--- src/rtl/keypad_scanner.sv ---
// 4x4 matrix keypad scanner: column scan, press/release debounce, and one
// key_code/key_pulse event per accepted keystroke.
`timescale 1ns/1ps

module keypad_scanner #(
  parameter int unsigned SCAN_TICKS      = 27000,
  parameter int unsigned DEBOUNCE_CYCLES = 270000
) (
  input  logic       clk,
  input  logic       rst,
  input  logic [3:0] row_n,
  output logic [3:0] col_n,
  output logic [3:0] key_code,
  output logic       key_pulse,
  output logic       key_held
);

  localparam int unsigned DW = (SCAN_TICKS > 1) ? $clog2(SCAN_TICKS) : 1;
  localparam int unsigned BW = (DEBOUNCE_CYCLES > 1) ? $clog2(DEBOUNCE_CYCLES) : 1;
  localparam logic [DW-1:0] DWELL_LAST = DW'(SCAN_TICKS - 1);
  localparam logic [BW-1:0] DB_LAST    = BW'(DEBOUNCE_CYCLES - 1);

  typedef enum logic [1:0] {
    ST_SCAN     = 2'd0,
    ST_DEBOUNCE = 2'd1,
    ST_HELD     = 2'd2,
    ST_RELEASE  = 2'd3
  } state_t;

  state_t        state, state_nx;
  logic [3:0]    sync1, rs;
  logic [DW-1:0] dwell_cnt, dwell_nx;
  logic [BW-1:0] db_cnt, db_nx;
  logic [1:0]    col_idx, col_nx;
  logic [1:0]    row_idx, row_nx;
  logic [3:0]    code_nx;
  logic          pulse_nx;
  logic          held_nx;
  logic [3:0]    row_low;
  logic [1:0]    first_low;
  logic          tracked_high;

  // Row/column position to key code
  function automatic logic [3:0] map_key(input logic [1:0] r, input logic [1:0] c);
    logic [3:0] code;
    case ({r, c})
      4'h0: code = 4'd1;
      4'h1: code = 4'd2;
      4'h2: code = 4'd3;
      4'h3: code = 4'd10;
      4'h4: code = 4'd4;
      4'h5: code = 4'd5;
      4'h6: code = 4'd6;
      4'h7: code = 4'd11;
      4'h8: code = 4'd7;
      4'h9: code = 4'd8;
      4'hA: code = 4'd9;
      4'hB: code = 4'd12;
      4'hC: code = 4'd14;
      4'hD: code = 4'd0;
      4'hE: code = 4'd15;
      default: code = 4'd13;
    endcase
    return code;
  endfunction

  // Two-flop synchronizer; idles high like the pulled-up rows
  always_ff @(posedge clk or posedge rst) begin
    if (rst) begin
      sync1 <= 4'b1111;
      rs    <= 4'b1111;
    end else begin
      sync1 <= row_n;
      rs    <= sync1;
    end
  end

  // Lowest-index low row wins when several rows share the active column
  always_comb begin
    row_low   = ~rs;
    first_low = 2'd0;
    if (row_low[0])      first_low = 2'd0;
    else if (row_low[1]) first_low = 2'd1;
    else if (row_low[2]) first_low = 2'd2;
    else if (row_low[3]) first_low = 2'd3;
  end

  assign tracked_high = rs[row_idx];

  // Next-state and next-output logic
  always_comb begin
    state_nx = state;
    dwell_nx = dwell_cnt;
    db_nx    = db_cnt;
    col_nx   = col_idx;
    row_nx   = row_idx;
    code_nx  = key_code;
    pulse_nx = 1'b0;
    held_nx  = 1'b0;

    case (state)
      ST_SCAN: begin
        if (dwell_cnt == DWELL_LAST) begin
          dwell_nx = '0;
          if (|row_low) begin
            row_nx   = first_low;
            db_nx    = '0;
            state_nx = ST_DEBOUNCE;
          end else begin
            col_nx = col_idx + 2'd1;
          end
        end else begin
          dwell_nx = dwell_cnt + DW'(1);
        end
      end

      ST_DEBOUNCE: begin
        if (tracked_high) begin
          dwell_nx = '0;
          state_nx = ST_SCAN;
        end else if (db_cnt == DB_LAST) begin
          code_nx  = map_key(row_idx, col_idx);
          pulse_nx = 1'b1;
          held_nx  = 1'b1;
          state_nx = ST_HELD;
        end else begin
          db_nx = db_cnt + BW'(1);
        end
      end

      ST_HELD: begin
        held_nx = 1'b1;
        if (tracked_high) begin
          db_nx    = '0;
          state_nx = ST_RELEASE;
        end
      end

      ST_RELEASE: begin
        held_nx = 1'b1;
        if (!tracked_high) begin
          state_nx = ST_HELD;
        end else if (db_cnt == DB_LAST) begin
          held_nx  = 1'b0;
          col_nx   = col_idx + 2'd1;
          dwell_nx = '0;
          state_nx = ST_SCAN;
        end else begin
          db_nx = db_cnt + BW'(1);
        end
      end

      default: state_nx = ST_SCAN;
    endcase
  end

  // State, counters and registered outputs
  always_ff @(posedge clk or posedge rst) begin
    if (rst) begin
      state     <= ST_SCAN;
      dwell_cnt <= '0;
      db_cnt    <= '0;
      col_idx   <= 2'd0;
      row_idx   <= 2'd0;
      col_n     <= 4'b1110;
      key_code  <= 4'd0;
      key_pulse <= 1'b0;
      key_held  <= 1'b0;
    end else begin
      state     <= state_nx;
      dwell_cnt <= dwell_nx;
      db_cnt    <= db_nx;
      col_idx   <= col_nx;
      row_idx   <= row_nx;
      col_n     <= ~(4'b0001 << col_nx);
      key_code  <= code_nx;
      key_pulse <= pulse_nx;
      key_held  <= held_nx;
    end
  end

endmodule

--- config.mk ---
export PLATFORM = ihp-sg13g2
export DESIGN_NAME = keypad_scanner
export DESIGN_NICKNAME = d
export VERILOG_FILES = /design/src/rtl/keypad_scanner.sv
export SDC_FILE = /design/constraint.sdc
export NUM_CORES = 1
export LEC_CHECK = 0
export BUFFER_PORTS_ARGS = -buffer_cell sg13g2_buf_4
export CAP_MARGIN = 20
export CORE_MARGIN = 22
export CORE_UTILIZATION = 62
export CTS_BUF_LIST = sg13g2_buf_8
export CTS_CLUSTER_SIZE = 7
export DETAILED_ROUTE_END_ITERATION = 16
export PLACE_DENSITY_LB_ADDON = 0.12
export SYNTH_ARGS = -nofsm -noshare
export SYNTH_HDL_FRONTEND = slang
export SYNTH_SLANG_ARGS = --single-unit
--- constraint.sdc ---
create_clock -name clk -period 1.8 [get_ports clk]
set_clock_uncertainty 0.2 [all_clocks]
set_input_delay 0.09 -clock clk [delete_from_list [all_inputs] [get_ports clk]]
set_output_delay 0.09 -clock clk [all_outputs]
set_load 0.02 [all_outputs]
# Word level (Yosys, flattened, before mapping)
# Memory sizes are Yosys's and may differ from the RTL's. A register that Yosys moved wholly into a read port is not among the register bits.
# Cells that the tools add are included.
op_classes:
  n_bitwise: 3
  shift: 1
  order_cmp: 1
  reduce_logical: 8
  eq_ne: 14
  n_addsub: 3
  mux: 37
ops:
  columns: ["operator", "count"]
  rows:
  - ["2-to-1 mux 19 bit", 6]
  - ["one-hot mux 19 bit (4 select lines)", 1]
  - ["2-to-1 mux 15 bit", 4]
  - ["one-hot mux 15 bit (3 select lines)", 1]
  - ["2-to-1 mux 2 bit", 15]
  - ["adder 19 x 1 -> 19 bit (second input constant)", 1]
  - ["equality test 19 bit (second input constant)", 1]
  - ["adder 15 x 1 -> 15 bit (second input constant)", 1]
  - ["equality test 15 bit (second input constant)", 1]
  - ["!= test 2 bit (second input constant)", 7]
  - ["AND reduction 5 bit", 2]
  - ["inverter 4 bit", 2]
  - ["one-hot mux 2 bit (4 select lines)", 1]
  - ["2-to-1 mux 1 bit", 6]
  - ["!= test 3 bit (second input constant)", 2]
  - ["AND reduction 3 bit", 2]
  - ["equality test 2 bit (second input constant)", 2]
  - ["one-hot mux 2 bit (2 select lines)", 1]
  - ["AND reduction 4 bit", 1]
  - ["OR reduction 4 bit", 1]
  - ["left shift 1 x 2 -> 4 bit (first input constant)", 1]
  - ["< comparator 2 x 3 -> 1 bit (second input constant)", 1]
  - ["one-hot mux 1 bit (3 select lines)", 1]
  - ["nonzero test 3 bit", 1]
  - ["other kinds (5)", 5]
word_totals:
  word_cells: 78
  out_inout_bits: 10
  romBits: 64
  memories: 1
  regBits: 54
  inputBits: 6
mem_list:
  columns: ["memory", "words", "word_bits", "rd", "rd_clocked_by_memory_dff", "write_ports", "line", "rtl"]
  rows:
  - ["(no name shown)", 16, 4, 1, 1, 0, "46", "case ({r, c})"]

# Logic depth before layout (Yosys ltp)
# Gate-level depths: netlist of the first run.
depth:
  depth_word: 7
  mapped_depth: 9
  ltp_nobuf: 6

# Worst setup path before layout of the first run
# No wires, ideal clock.
synth_path:
  kind: "register to register"
  startpoint: "register state[1]"
  endpoint: "register db_cnt[8]"
  setup_slack_ps: 290
  period_less_slack_ps: 1510
  setup_ps: 128
  n_path_buf: 3
  path_stages_with_launch: 10
  t_required_ps: 1472
  arrival_time_ps: 1181
  cell_sequence: "dfrbpq_1 > buf_16 > or2_1 > buf_4 > or2_1 > nor4_2 > buf_4 > o21ai_1 > mux2_1 > o21ai_1"
synth_via:
  elab_chain_cells: 3
  elab_cells_between_ends: 11
  cone_classes: "eq/ne (8); mux (1); reduce/logical (2)"
synth_rtl:
  columns: ["item", "line", "rtl"]
  rows:
  - ["start, declared", "30", "state_t state, state_nx;"]
  - ["start signal, assigned", "170", "state <= state_nx;"]
  - ["equality test 2 x 1 -> 1 bit (tied with other cells)", "101", "case (state)"]
  - ["!= test 2 bit (no line)", null, null]
  - ["AND reduction 5 bit (no line)", null, null]
  - ["end signal, assigned", "172", "db_cnt <= db_nx;"]
  - ["end, declared", "33", "logic [BW-1:0] db_cnt, db_nx;"]
# Parallel ways exist; a longest one is shown, timed or not.
# A chain may end at the register's enable or synchronous reset.

# Final worst setup path of the first run
layout_path:
  startpoint: "register rs[0]"
  endpoint: "register db_cnt[11]"
layout_via:
  elab_chain_cells: 4
  elab_cells_between_ends: 9
  cone_classes: "eq/ne (4); mux (2); bitwise (1); reduce/logical (2)"
layout_rtl:
  columns: ["item", "line", "rtl"]
  rows:
  - ["start, declared", "31", "logic [3:0] sync1, rs;"]
  - ["start signal, assigned", "74", "rs <= sync1;"]
  - ["binary-select mux 1 bit (select 2 bit) or inverter 4 bit (tied branches)", "88, 80", null]
  - ["2-to-1 mux 1 bit (not written as such) or OR reduction 4 bit (tied branches)", "88, 105", null]
  - ["!= test 2 bit (no line)", null, null]
  - ["AND reduction 5 bit (no line) (*)", null, null]
# Every way passes the cells marked *; elsewhere a longest branch is shown, timed or not. The select of a mux whose other input is x is not followed.

==> results.py, run 1 <==
metrics = {
    "yosys": {
        "synthMuxAreaShare_pct": 2.958,
        "synth_compound_area_share_pct": 12.99,
        "synthCells": 339,
        "synth_comb_area_leader": "simple AND/OR/NAND/NOR gates",
        "synth.top_cell.area_share_pct": 50.36,
        "synth_flop_cell": "dfrbpq_1",
        "ys_types": 37,
        "avgSynthCellArea_um2": 16.65,
        "yosysSeqAreaShare_pct": 50.36,
        "netlist_area_um2": 5643,
        "synth_nets": 345,
        "synth_area_leaders": "dfrbpq_1 (50%), o21ai_1 (7.2%), nand2_1 (3.3%)",
        "synthSimpleGateAreaFrac_pct": 23.83,
        "ys_warn_count": 1,
        "synth-seq-cells": 58,
        "synth_largest_area_cell": "dfrbpq_1",
        "synth_xor_area_share_pct": 2.830,
    },
    "sta": {
        "hold_slack_ns": -0.001075,
        "setup_violations": 0,
        "slew_headroom_pct": 85.71,
        "fmax_mhz": 606.8,
        "fin_crit_sh_pct": 91.55,
        "setup_tns_ns": 0,
        "period_needed_ns": 1.648,
        "tightest_slew_ns": 0.3583,
        "rsz0062_at_grt": "no",
        "drv_fanout": 1,
        "hold_viol": 1,
        "drv_slew": 0,
    },
    "worst_setup_path": {
        "required_ns": 1.71,
        "crit_fanout": 8,
        "crit_type": "flop to flop",
        "start_kind": "flop",
        "cpPeakStageDelay_ns": 0.22,
        "endpoint_kind": "flop",
        "cp_slowest_cell": "mux4_1",
        "cp_common_cell": "o21ai_1",
        "r2r_slack_ns": 0.15,
        "cp.arrival_ns": 1.55,
        "cp_cell_sequence": "mux4_1 > nand2_1 > o21ai_1 > buf_2 > o21ai_1 > nor4_1 > or2_1",
        "reg2reg_depth": 7,
    },
    "run_status": {
        "status": "complete, but fails checks",
        "violations": "hold timing, fanout limit",
    },
    "floorplan": {
        "start_util_pct": 62.83,
        "die_h_um": 139.4,
        "rows": 25,
        "dieWidth_um": 139.4,
        "num_io_pins": 16,
        "num_tap_cells": 0,
        "design.core.area_um2": 8981,
        "fp.dieArea_um2": 19430,
    },
    "route": {
        "wl_um": 9022,
        "antenna_left": 0,
        "firstDrtPassIters": 4,
        "drt-initial-drc-count": 117,
        "drt_drc_violations_left": 0,
        "via_per_inst": 6.493,
        "num_vias": 2610,
        "wl_per_cell_um": 22.44,
    },
    "clocking": {
        "clkSinkCount": 58,
        "worstSkewPairLatency_ns": 0.22,
        "cts_tree": "built",
        "cts.path.max_buffers": 2,
        "cts.reportedPaths.clkPinSlew_ns": 0.03,
        "cts_buffers": 17,
        "root_buffer": "buf_8",
        "cts.htree.levels": 4,
    },
    "cells_and_area": {
        "finish.instance_area_um2": 6436,
        "antennaDiodeCount": 0,
        "layout-drive-gt1-share_pct": 11.44,
        "nets": 404,
        "post-route-util_pct": 71.66,
        "num-fill-cells": 421,
        "areaGrowthSynthToFinish_pct": 14.05,
    },
    "global_route": {
        "grt-ovfl-total": 0,
        "grt_usage_pct": 6.787,
        "grt_max_degree": 17,
        "antenna_found_initial": 0,
        "grt_pass1_wl_um": 15000,
        "grt_pass1_vias": 2577,
    },
    "placed_design": {
        "place_area_um2": 5859,
        "globalplace.congestion": 0.4885,
        "hpwl_um": 6729,
        "port_buffers": 15,
    },
    "pwr": {
        "peakVddDrop_v": 0.005437,
        "pwr_density_cell_nw_per_um2": 442.5,
        "p_leak_uw": 0.1974,
    },
    "worst_hold_path": {
        "hold_depth": 0,
        "hold_class": "flop to flop",
    },
    "run": {
        "drv_cap": 0,
    },
}
==> cell type report <==
type                            instances  area, µm²  share of cell area [%]
Sequential cell                        58       2841                   44.15
Inverter                               31      170.6                   2.650
Clock buffer                           17      401.0                   6.231
Multi-Input combinational cell        234       2408                   37.41
Timing Repair Buffer                   56      582.4                   9.050
Clock inverter                          6      32.66                  0.5075
==> placed cells by master (no fill, tap or decap), types with 4 or more instances in the layout <==
cell type      netlist  final
dfrbpq_1            58     58
o21ai_1             45     45
inv_1               30     36
buf_1                6     32
nand2_1             26     26
nor2_1              18     17
buf_8                2     17
buf_4                5     15
nand3_1             13     13
nor3_1              11     11
a21oi_1             11     11
a21o_1              10     10
nor4_1               9      9
and2_1               9      9
nand4_1              9      9
or2_1                8      8
nand2b_1             7      7
dlygate4sd3_1        0      7
nor2b_1              6      6
nand3b_1             6      6
xnor2_1              6      6
mux2_1               6      6
xor2_1               5      5
a22oi_1              5      5
and4_1               4      4
==> cells in the mapped netlist (3+ instances only) <==
cell type  instances
a21o_1            10
a21oi_1           11
a22oi_1            5
and2_1             9
and3_1             3
and4_1             4
buf_1              6
buf_4              5
dfrbpq_1          58
inv_1             30
mux2_1             6
nand2_1           26
nand2b_1           7
nand3_1           13
nand3b_1           6
nand4_1            9
nor2_1            18
nor2b_1            6
nor3_1            11
nor4_1             9
o21ai_1           45
or2_1              8
or2_2              3
or4_1              3
xnor2_1            6
xor2_1             5
==> state kept, by name, indices dropped and copies added, names as in the netlist <==
| signal | count |
|---|---|
| col_idx | 2 |
| col_n | 4 |
| db_cnt | 19 |
| dwell_cnt | 15 |
| key_code | 4 |
| key_held | 1 |
| key_pulse | 1 |
| row_idx | 2 |
| rs | 4 |
| state | 2 |
| sync1 | 4 |
==> power breakdown <==
part	total, µW	internal, µW	switching (µW)
clock	1070	694	372
sequential	1740	1740	3.16
combinational	40.2	18.4	21.7
==> per-stage QoR <==
stage	power (µW)	worst slack, ns	instances	hold WS (ns)
finish	2848	0.1520	402	-0.001075
global route	2921	0.01087	402	0.002800
CTS	2865	0.08095	399	0.002405
detailed placement	1786	0.08170	369	-0.01424
global placement	1786	0.1314	369	-0.01367
floorplan	1772	0.2851	339	-0.05916
==> critical path, delay by kind of cell, from the launching register on <==
| kind | cells | cell delay, ns |
|---|---|---|
| AO/OA/AOI/OAI | 2 | 0.34 |
| buffers and inverters | 1 | 0.19 |
| flip-flops | 1 | 0.21 |
| multiplexers | 1 | 0.22 |
| AND/OR/NAND/NOR | 3 | 0.37 |
==> cell families after synthesis <==
family          count (synthesis)
simple gates                  141
compound gates                 74
flops                          58
buf+inv                        47
xor+xnor                       11
mux                             8
==> final timing paths <==
kind,from,endpoint
worst max register to register,rs[0],db_cnt[11]
max in group asynchronous,rst,db_cnt[18]
min in group asynchronous,rst,col_n[1]
worst min register to register,sync1[3],rs[3]
worst max-delay path,rs[0],db_cnt[11]
worst min-delay path,sync1[3],rs[3]
==> per-layer routing <==
| layer | vias to the layer above | global-route usage (%) | wire length (µm) |
|---|---|---|---|
| Metal4 | 0 | 0 | 213 |
| Metal3 | 48 | 10.93 | 4027 |
| Metal2 | 1223 | 16.94 | 4782 |
| Metal5 | - | 0 | 0 |
| Metal1 | 1339 | - | - |
==> what timing repair did <==
action	in CTS	in global routing
hold buffers	7	0
setup buffers	0	3
endpoints found under the setup margin	0	10
gates resized for setup	0	2
endpoints found under the hold margin	8	0
Power figures use the tool's default switching activity.
==> run 2, diff against run 1 <==
RECOVER_POWER = 25   (was not set)
REMOVE_ABC_BUFFERS = 1   (was not set)
==> results.py, run 2 (same netlist as run 1, synthesis figures left out) <==
metrics = {
    "global_route": {
        "grtUsagemetal4_pct": 0,
        "antenna_found_initial": 0,
        "grt_pass1_wl_um": 15130,
        "grt-ovfl-total": 0,
        "use_metal3_pct": 11.71,
        "grt_pass1_vias": 2583,
        "grt_usage_pct": 6.886,
        "grt-busiest-layer": "Metal2",
        "grt_max_degree": 17,
        "grt_use_metal2_pct": 16.36,
    },
    "worst_hold_path": {
        "hold_class": "flop to flop",
    },
    "worst_setup_path": {
        "endpoint": "db_cnt[13]",
        "endpoint_kind": "flop",
        "cpPeakStageDelay_ns": 0.27,
        "cp_cell_sequence": "mux4_1 > nand2_1 > o21ai_1 > buf_1 > o21ai_1 > xor2_1 > nor2_1",
        "cp_num_buf_inv": 1,
        "worstReg2RegStart": "row_idx[0]",
        "cp_common_cell": "o21ai_1",
        "cp_num_cells": 7,
        "crit_type": "flop to flop",
        "cp.arrival_ns": 1.57,
        "critPathTopFamily": "compound AO/OA/AOI/OAI gates",
        "r2r-end": "db_cnt[13]",
        "reg2reg_depth": 7,
        "required_ns": 1.70,
        "start_kind": "flop",
        "r2r_slack_ns": 0.13,
        "crit_fanout": 7,
        "cp_slowest_cell": "o21ai_1",
        "crit_start": "row_idx[0]",
    },
    "sta": {
        "drv_fanout": 1,
        "setup_violations": 0,
        "hold_viol": 0,
        "slew_headroom_pct": 87.12,
        "period_needed_ns": 1.668,
        "setup_tns_ns": 0,
        "fin_crit_sh_pct": 92.69,
        "tightest_slew_ns": 0.3229,
        "hold_slack_ns": 0.001143,
        "rsz0062_at_grt": "no",
        "fmax_mhz": 599.4,
        "drv_slew": 0,
    },
    "route": {
        "firstDrtPassIters": 4,
        "wl_um": 9015,
        "via_per_inst": 6.369,
        "drt-initial-drc-count": 200,
        "num_vias": 2535,
        "antenna_left": 0,
        "drt_drc_violations_left": 0,
        "wl_per_cell_um": 22.65,
    },
    "pwr": {
        "p_leak_uw": 0.2002,
        "clkPwrFrac_pct": 37.4,
        "switching_share_pct": 13.77,
        "p_int_uw": 2449,
        "power_frac_comb_pct": 1.3,
        "peakVddDrop_v": 0.003489,
        "pwr_density_cell_nw_per_um2": 444.3,
        "p_switching_uw": 391.2,
        "p_seq_share_pct": 61.3,
    },
    "floorplan": {
        "die_h_um": 139.4,
        "num_io_pins": 16,
        "num_tap_cells": 0,
        "design.core.area_um2": 8981,
        "fp.dieArea_um2": 19430,
        "start_util_pct": 62.83,
        "rows": 25,
        "dieWidth_um": 139.4,
    },
    "cells_and_area": {
        "areaGrowthSynthToFinish_pct": 13.31,
        "fin_cells": 398,
        "multiInputGateArea_um2": 2404,
        "mostFrequentLayoutCell": "dfrbpq_1",
        "top_regs": "db_cnt (19), dwell_cnt (15)",
        "top_register": "db_cnt",
        "antennaDiodeCount": 0,
        "register_area_um2": 2841,
        "num-fill-cells": 414,
        "layout-drive-gt1-share_pct": 10.05,
        "nets": 400,
        "finish.instance_area_um2": 6394,
        "largest_reg_flops": 19,
        "mostFrequentLayoutCells": "dfrbpq_1 (58), o21ai_1 (45), inv_1 (36)",
    },
    "placed_design": {
        "port_buffers": 15,
        "hpwl_um": 6653,
        "place_inst": 366,
        "place_area_um2": 5848,
        "globalplace.congestion": 0.4996,
    },
    "clocking": {
        "cts.reportedPaths.clkPinSlew_ns": 0.03,
        "cts_tree": "built",
        "cts.htree.levels": 4,
        "clkSinkCount": 58,
        "ctsResizeCount": 0,
        "cts_buffers": 17,
        "worstSkewPairLatency_ns": 0.23,
        "root_buffer": "buf_8",
        "cts.path.max_buffers": 2,
    },
    "run_status": {
        "status": "complete, but fails checks",
        "violations": "fanout limit",
    },
    "run": {
        "drv_cap": 0,
    },
}
## run 2: cell types whose count changed in the layout (fill, tap and decap cells not counted), sizes merged
cell / change
dlygate4sd2: +5
buf: -8
dlygate4sd3: -1
## run 2: area by class of cell
class | instances | area share (%)
flip-flops and latches | 58 | 44.44
multi-input cells | 234 | 37.60
repair buffers | 52 | 8.513
clock buffers | 17 | 6.271
inverters | 31 | 2.667
clock inverters | 6 | 0.5108
## run 2: worst min path at each step
stage,from,endpoint,slack [ns],cells after the start
floorplan,row_n[0],sync1[0],-0.06,1
global placement,sync1[3],rs[3],-0.01,0
detailed placement,sync1[2],rs[2],-0.02,0
CTS,sync1[0],rs[0],0.006,0
global route,sync1[0],rs[0],0.009,0
finish,sync1[0],rs[0],0.001,0
## run 2: metrics by stage
step           util [%]  worst slack (ns)  power [µW]
2_1_floorplan         -          -0.01133        1772
3_3_place_gp      65.11            0.1477        1787
3_5_place_dp      65.11           0.08342        1788
4_1_cts           71.03           0.04914        2866
5_1_grt           71.19          0.009096        2919
6_report          71.19            0.1316        2841
## run 2: timing repair
item / in CTS / in global routing
setup buffers: 0 / 3
hold endpoints to repair: 6 / 0
hold buffers: 6 / 0
endpoints found under the setup margin: 0 / 17
## run 2: per-layer routing
layer	vias up	routed length, µm
Metal2	1163	4627
Metal5	-	0
Metal1	1331	-
Metal4	0	196
Metal3	41	4191
## run 2: worst reg2reg max path, stage by stage, from the launching register on
cell      delay, ns
dfrbpq_1       0.19
mux4_1         0.24
nand2_1        0.12
o21ai_1        0.27
buf_1          0.22
o21ai_1        0.12
xor2_1         0.13
nor2_1         0.06
## run 2: power by group through the flow
| stage | sequential (µW) | combinational [µW] | clock [µW] |
|---|---|---|---|
| 6_report | 1740 | 37.5 | 1060 |
| 2_1_floorplan | 1760 | 15.2 | 0 |
| 5_1_grt | 1740 | 40.9 | 1140 |
| 4_1_cts | 1740 | 40.6 | 1080 |
| 3_5_place_dp | 1760 | 32.6 | 0 |
| 3_3_place_gp | 1760 | 31.4 | 0 |
==> run 3, diff against run 2 <==
ABC_AREA = 1   (was not set)
CORE_UTILIZATION = 61   (was 62)
CTS_CLUSTER_SIZE = not set   (was 7)
==> results.py, run 3 <==
metrics = {
    "route": {
        "routed-wl-metal3_um": 3392,
        "highest_layer": "Metal5",
        "firstDrtPassIters": 4,
        "antenna_left": 0,
        "wl_metal2_um": 4384,
        "drt_drc_violations_left": 0,
        "wl_um": 8134,
        "metal4_length_um": 354,
        "wl_per_cell_um": 19.79,
        "drt-initial-drc-count": 125,
        "num_vias": 2414,
        "via_per_inst": 5.873,
    },
    "cells_and_area": {
        "layout-drive-gt1-share_pct": 10.71,
        "areaGrowthSynthToFinish_pct": 19.37,
        "post-route-util_pct": 76.56,
        "top_regs": "db_cnt (19), dwell_cnt (15)",
        "mostFrequentLayoutCells": "inv_1 (71), dfrbpq_1 (55), buf_1 (42)",
        "largest_reg_flops": 19,
        "nets": 413,
        "num-fill-cells": 337,
        "mostFrequentLayoutCell": "inv_1",
        "top_register": "db_cnt",
        "fin_cells": 411,
        "antennaDiodeCount": 0,
    },
    "pwr": {
        "p_leak_uw": 0.1538,
        "switching_share_pct": 13.44,
        "pwr_density_cell_nw_per_um2": 469.0,
        "power_frac_comb_pct": 1.4,
        "peakVddDrop_v": 0.006692,
        "p_int_uw": 2451,
        "p_seq_share_pct": 61.5,
        "total_power_uw": 2832,
        "clkPwrFrac_pct": 37.1,
        "p_switching_uw": 380.5,
    },
    "sta": {
        "drv_slew": 0,
        "hold_viol": 2,
        "setup_violations": 0,
        "drv_fanout": 1,
        "period_needed_ns": 1.769,
        "fin_crit_sh_pct": 98.27,
        "fmax_mhz": 565.4,
        "hold_slack_ns": -0.002595,
        "slew_headroom_pct": 89.52,
        "tightest_slew_ns": 0.2627,
    },
    "worst_setup_path": {
        "required_ns": 1.71,
        "cp.arrival_ns": 1.67,
        "crit_type": "flop to flop",
        "crit_fanout": 4,
        "r2r_slack_ns": 0.03,
        "start_kind": "flop",
        "worstReg2RegStart": "db_cnt[1]",
        "crit_start": "db_cnt[1]",
        "endpoint_kind": "flop",
    },
    "floorplan": {
        "rows": 23,
        "start_util_pct": 64.14,
        "num_tap_cells": 0,
        "design.core.area_um2": 7887,
        "die_h_um": 135.1,
        "dieWidth_um": 135.1,
        "num_io_pins": 16,
        "fp.dieArea_um2": 18240,
    },
    "clocking": {
        "worstSkewPairLatency_ns": 0.22,
        "clkSinkCount": 58,
        "cts.path.max_buffers": 2,
        "cts_tree": "built",
        "cts.reportedPaths.clkPinSlew_ns": 0.03,
        "cts_buffers": 17,
        "cts.htree.levels": 4,
        "root_buffer": "buf_8",
    },
    "yosys": {
        "synth_common_cells": "inv_1 (68), dfrbpq_1 (58), nor2_1 (40)",
        "synthSimpleGateAreaFrac_pct": 24.32,
        "synth_area_leaders": "dfrbpq_1 (56%), inv_1 (7.3%), nor2_1 (5.7%)",
        "yosysSeqAreaShare_pct": 56.17,
        "ys_types": 23,
        "synth_xor_area_share_pct": 0.8609,
        "synth-seq-cells": 58,
        "netlist_area_um2": 5059,
        "synth_flop_cell": "dfrbpq_1",
        "ys_warn_count": 1,
        "synth_comb_area_leader": "simple AND/OR/NAND/NOR gates",
        "synth.top_cell.area_share_pct": 56.17,
        "avgSynthCellArea_um2": 15.15,
        "synth_largest_area_cell": "dfrbpq_1",
        "synth_most_common_cell": "inv_1",
        "synthCells": 334,
        "synth_compound_area_share_pct": 10.72,
        "synthMuxAreaShare_pct": 0,
    },
    "global_route": {
        "antenna_found_initial": 0,
        "grt_usage_pct": 6.358,
        "grt_pass1_wl_um": 12840,
        "grt_max_degree": 17,
        "grt-ovfl-total": 0,
        "grt_pass1_vias": 2299,
    },
    "placed_design": {
        "hpwl_um": 5751,
        "globalplace.congestion": 0.4813,
        "port_buffers": 15,
        "place_inst": 366,
    },
    "worst_hold_path": {
        "hold_class": "flop to flop",
        "min-delay-start": "sync1[2]",
    },
    "run_status": {
        "status": "complete, but fails checks",
        "violations": "hold timing, fanout limit",
    },
    "run": {
        "drv_cap": 0,
    },
}
run 3: metal layers:
metal | up-vias | track usage (%)
Metal1 | 1276 | -
Metal2 | 1060 | 16.95
Metal3 | 76 | 9.443
Metal4 | 2 | 0
Metal5 | - | 0
run 3: timing repair:
item | 4_1_cts | 5_1_grt
setup buffers | 0 | 15
hold buffers | 7 | 0
endpoints found under the hold margin | 7 | 0
endpoints found under the setup margin | 0 | 19
gates resized for setup | 0 | 15
run 3: per-stage QoR:
step	instance area, µm²	worst slack [ns]	TNS [ns]
finish	6038	0.03122	0
global route	6038	-0.1024	-0.2870
CTS	5957	0.03635	0
detailed placement	5409	0.05384	0
global placement	5409	0.07389	0
floorplan	5042	0.07666	0
run 3: kinds of logic (layout without fill, tap and decap cells):
| family | Yosys count | after routing |
|---|---|---|
| XOR/XNOR | 3 | 3 |
| AO/OA/AOI/OAI | 57 | 57 |
| flip-flops | 58 | 58 |
| buffers and inverters | 72 | 149 |
| AND/OR/NAND/NOR | 144 | 144 |
run 3: critical path, cell delays in order, from the launching register on:
cell	delay [ns]
dfrbpq_2	0.18
nand2_2	0.07
nor3_2	0.14
nand4_1	0.20
nor3_2	0.16
nand4_1	0.21
nor3_2	0.19
nand3_1	0.14
buf_1	0.11
nand2_2	0.03
nor2_1	0.03
run 3: cell type report:
cell class / instances / area, µm² / area share, %
Sequential cell: 58 / 2847 / 47.15
Multi-Input combinational cell: 204 / 1843 / 30.53
Timing Repair Buffer: 56 / 524.4 / 8.684
Clock buffer: 17 / 401.0 / 6.641
Inverter: 70 / 390.1 / 6.460
Clock inverter: 6 / 32.66 / 0.5409
run 3: final timing paths:
path,endpoint,cells past startpoint
worst max-delay path,db_cnt[17],10
min in group asynchronous,db_cnt[11],3
worst max register to register,db_cnt[17],10
worst min register to register,rs[2],0
max in group asynchronous,db_cnt[3],5
worst min-delay path,rs[2],0
run 3: power groups by stage:
| stage | registers (µW) | clock network [µW] | logic (µW) |
|---|---|---|---|
| after floorplan | 1760 | 0 | 16.1 |
| after global placement | 1750 | 0 | 31.8 |
| after detailed placement | 1750 | 0 | 32.0 |
| after CTS | 1740 | 1060 | 41.3 |
| after global routing | 1740 | 1120 | 43.0 |
| final | 1740 | 1050 | 39.7 |
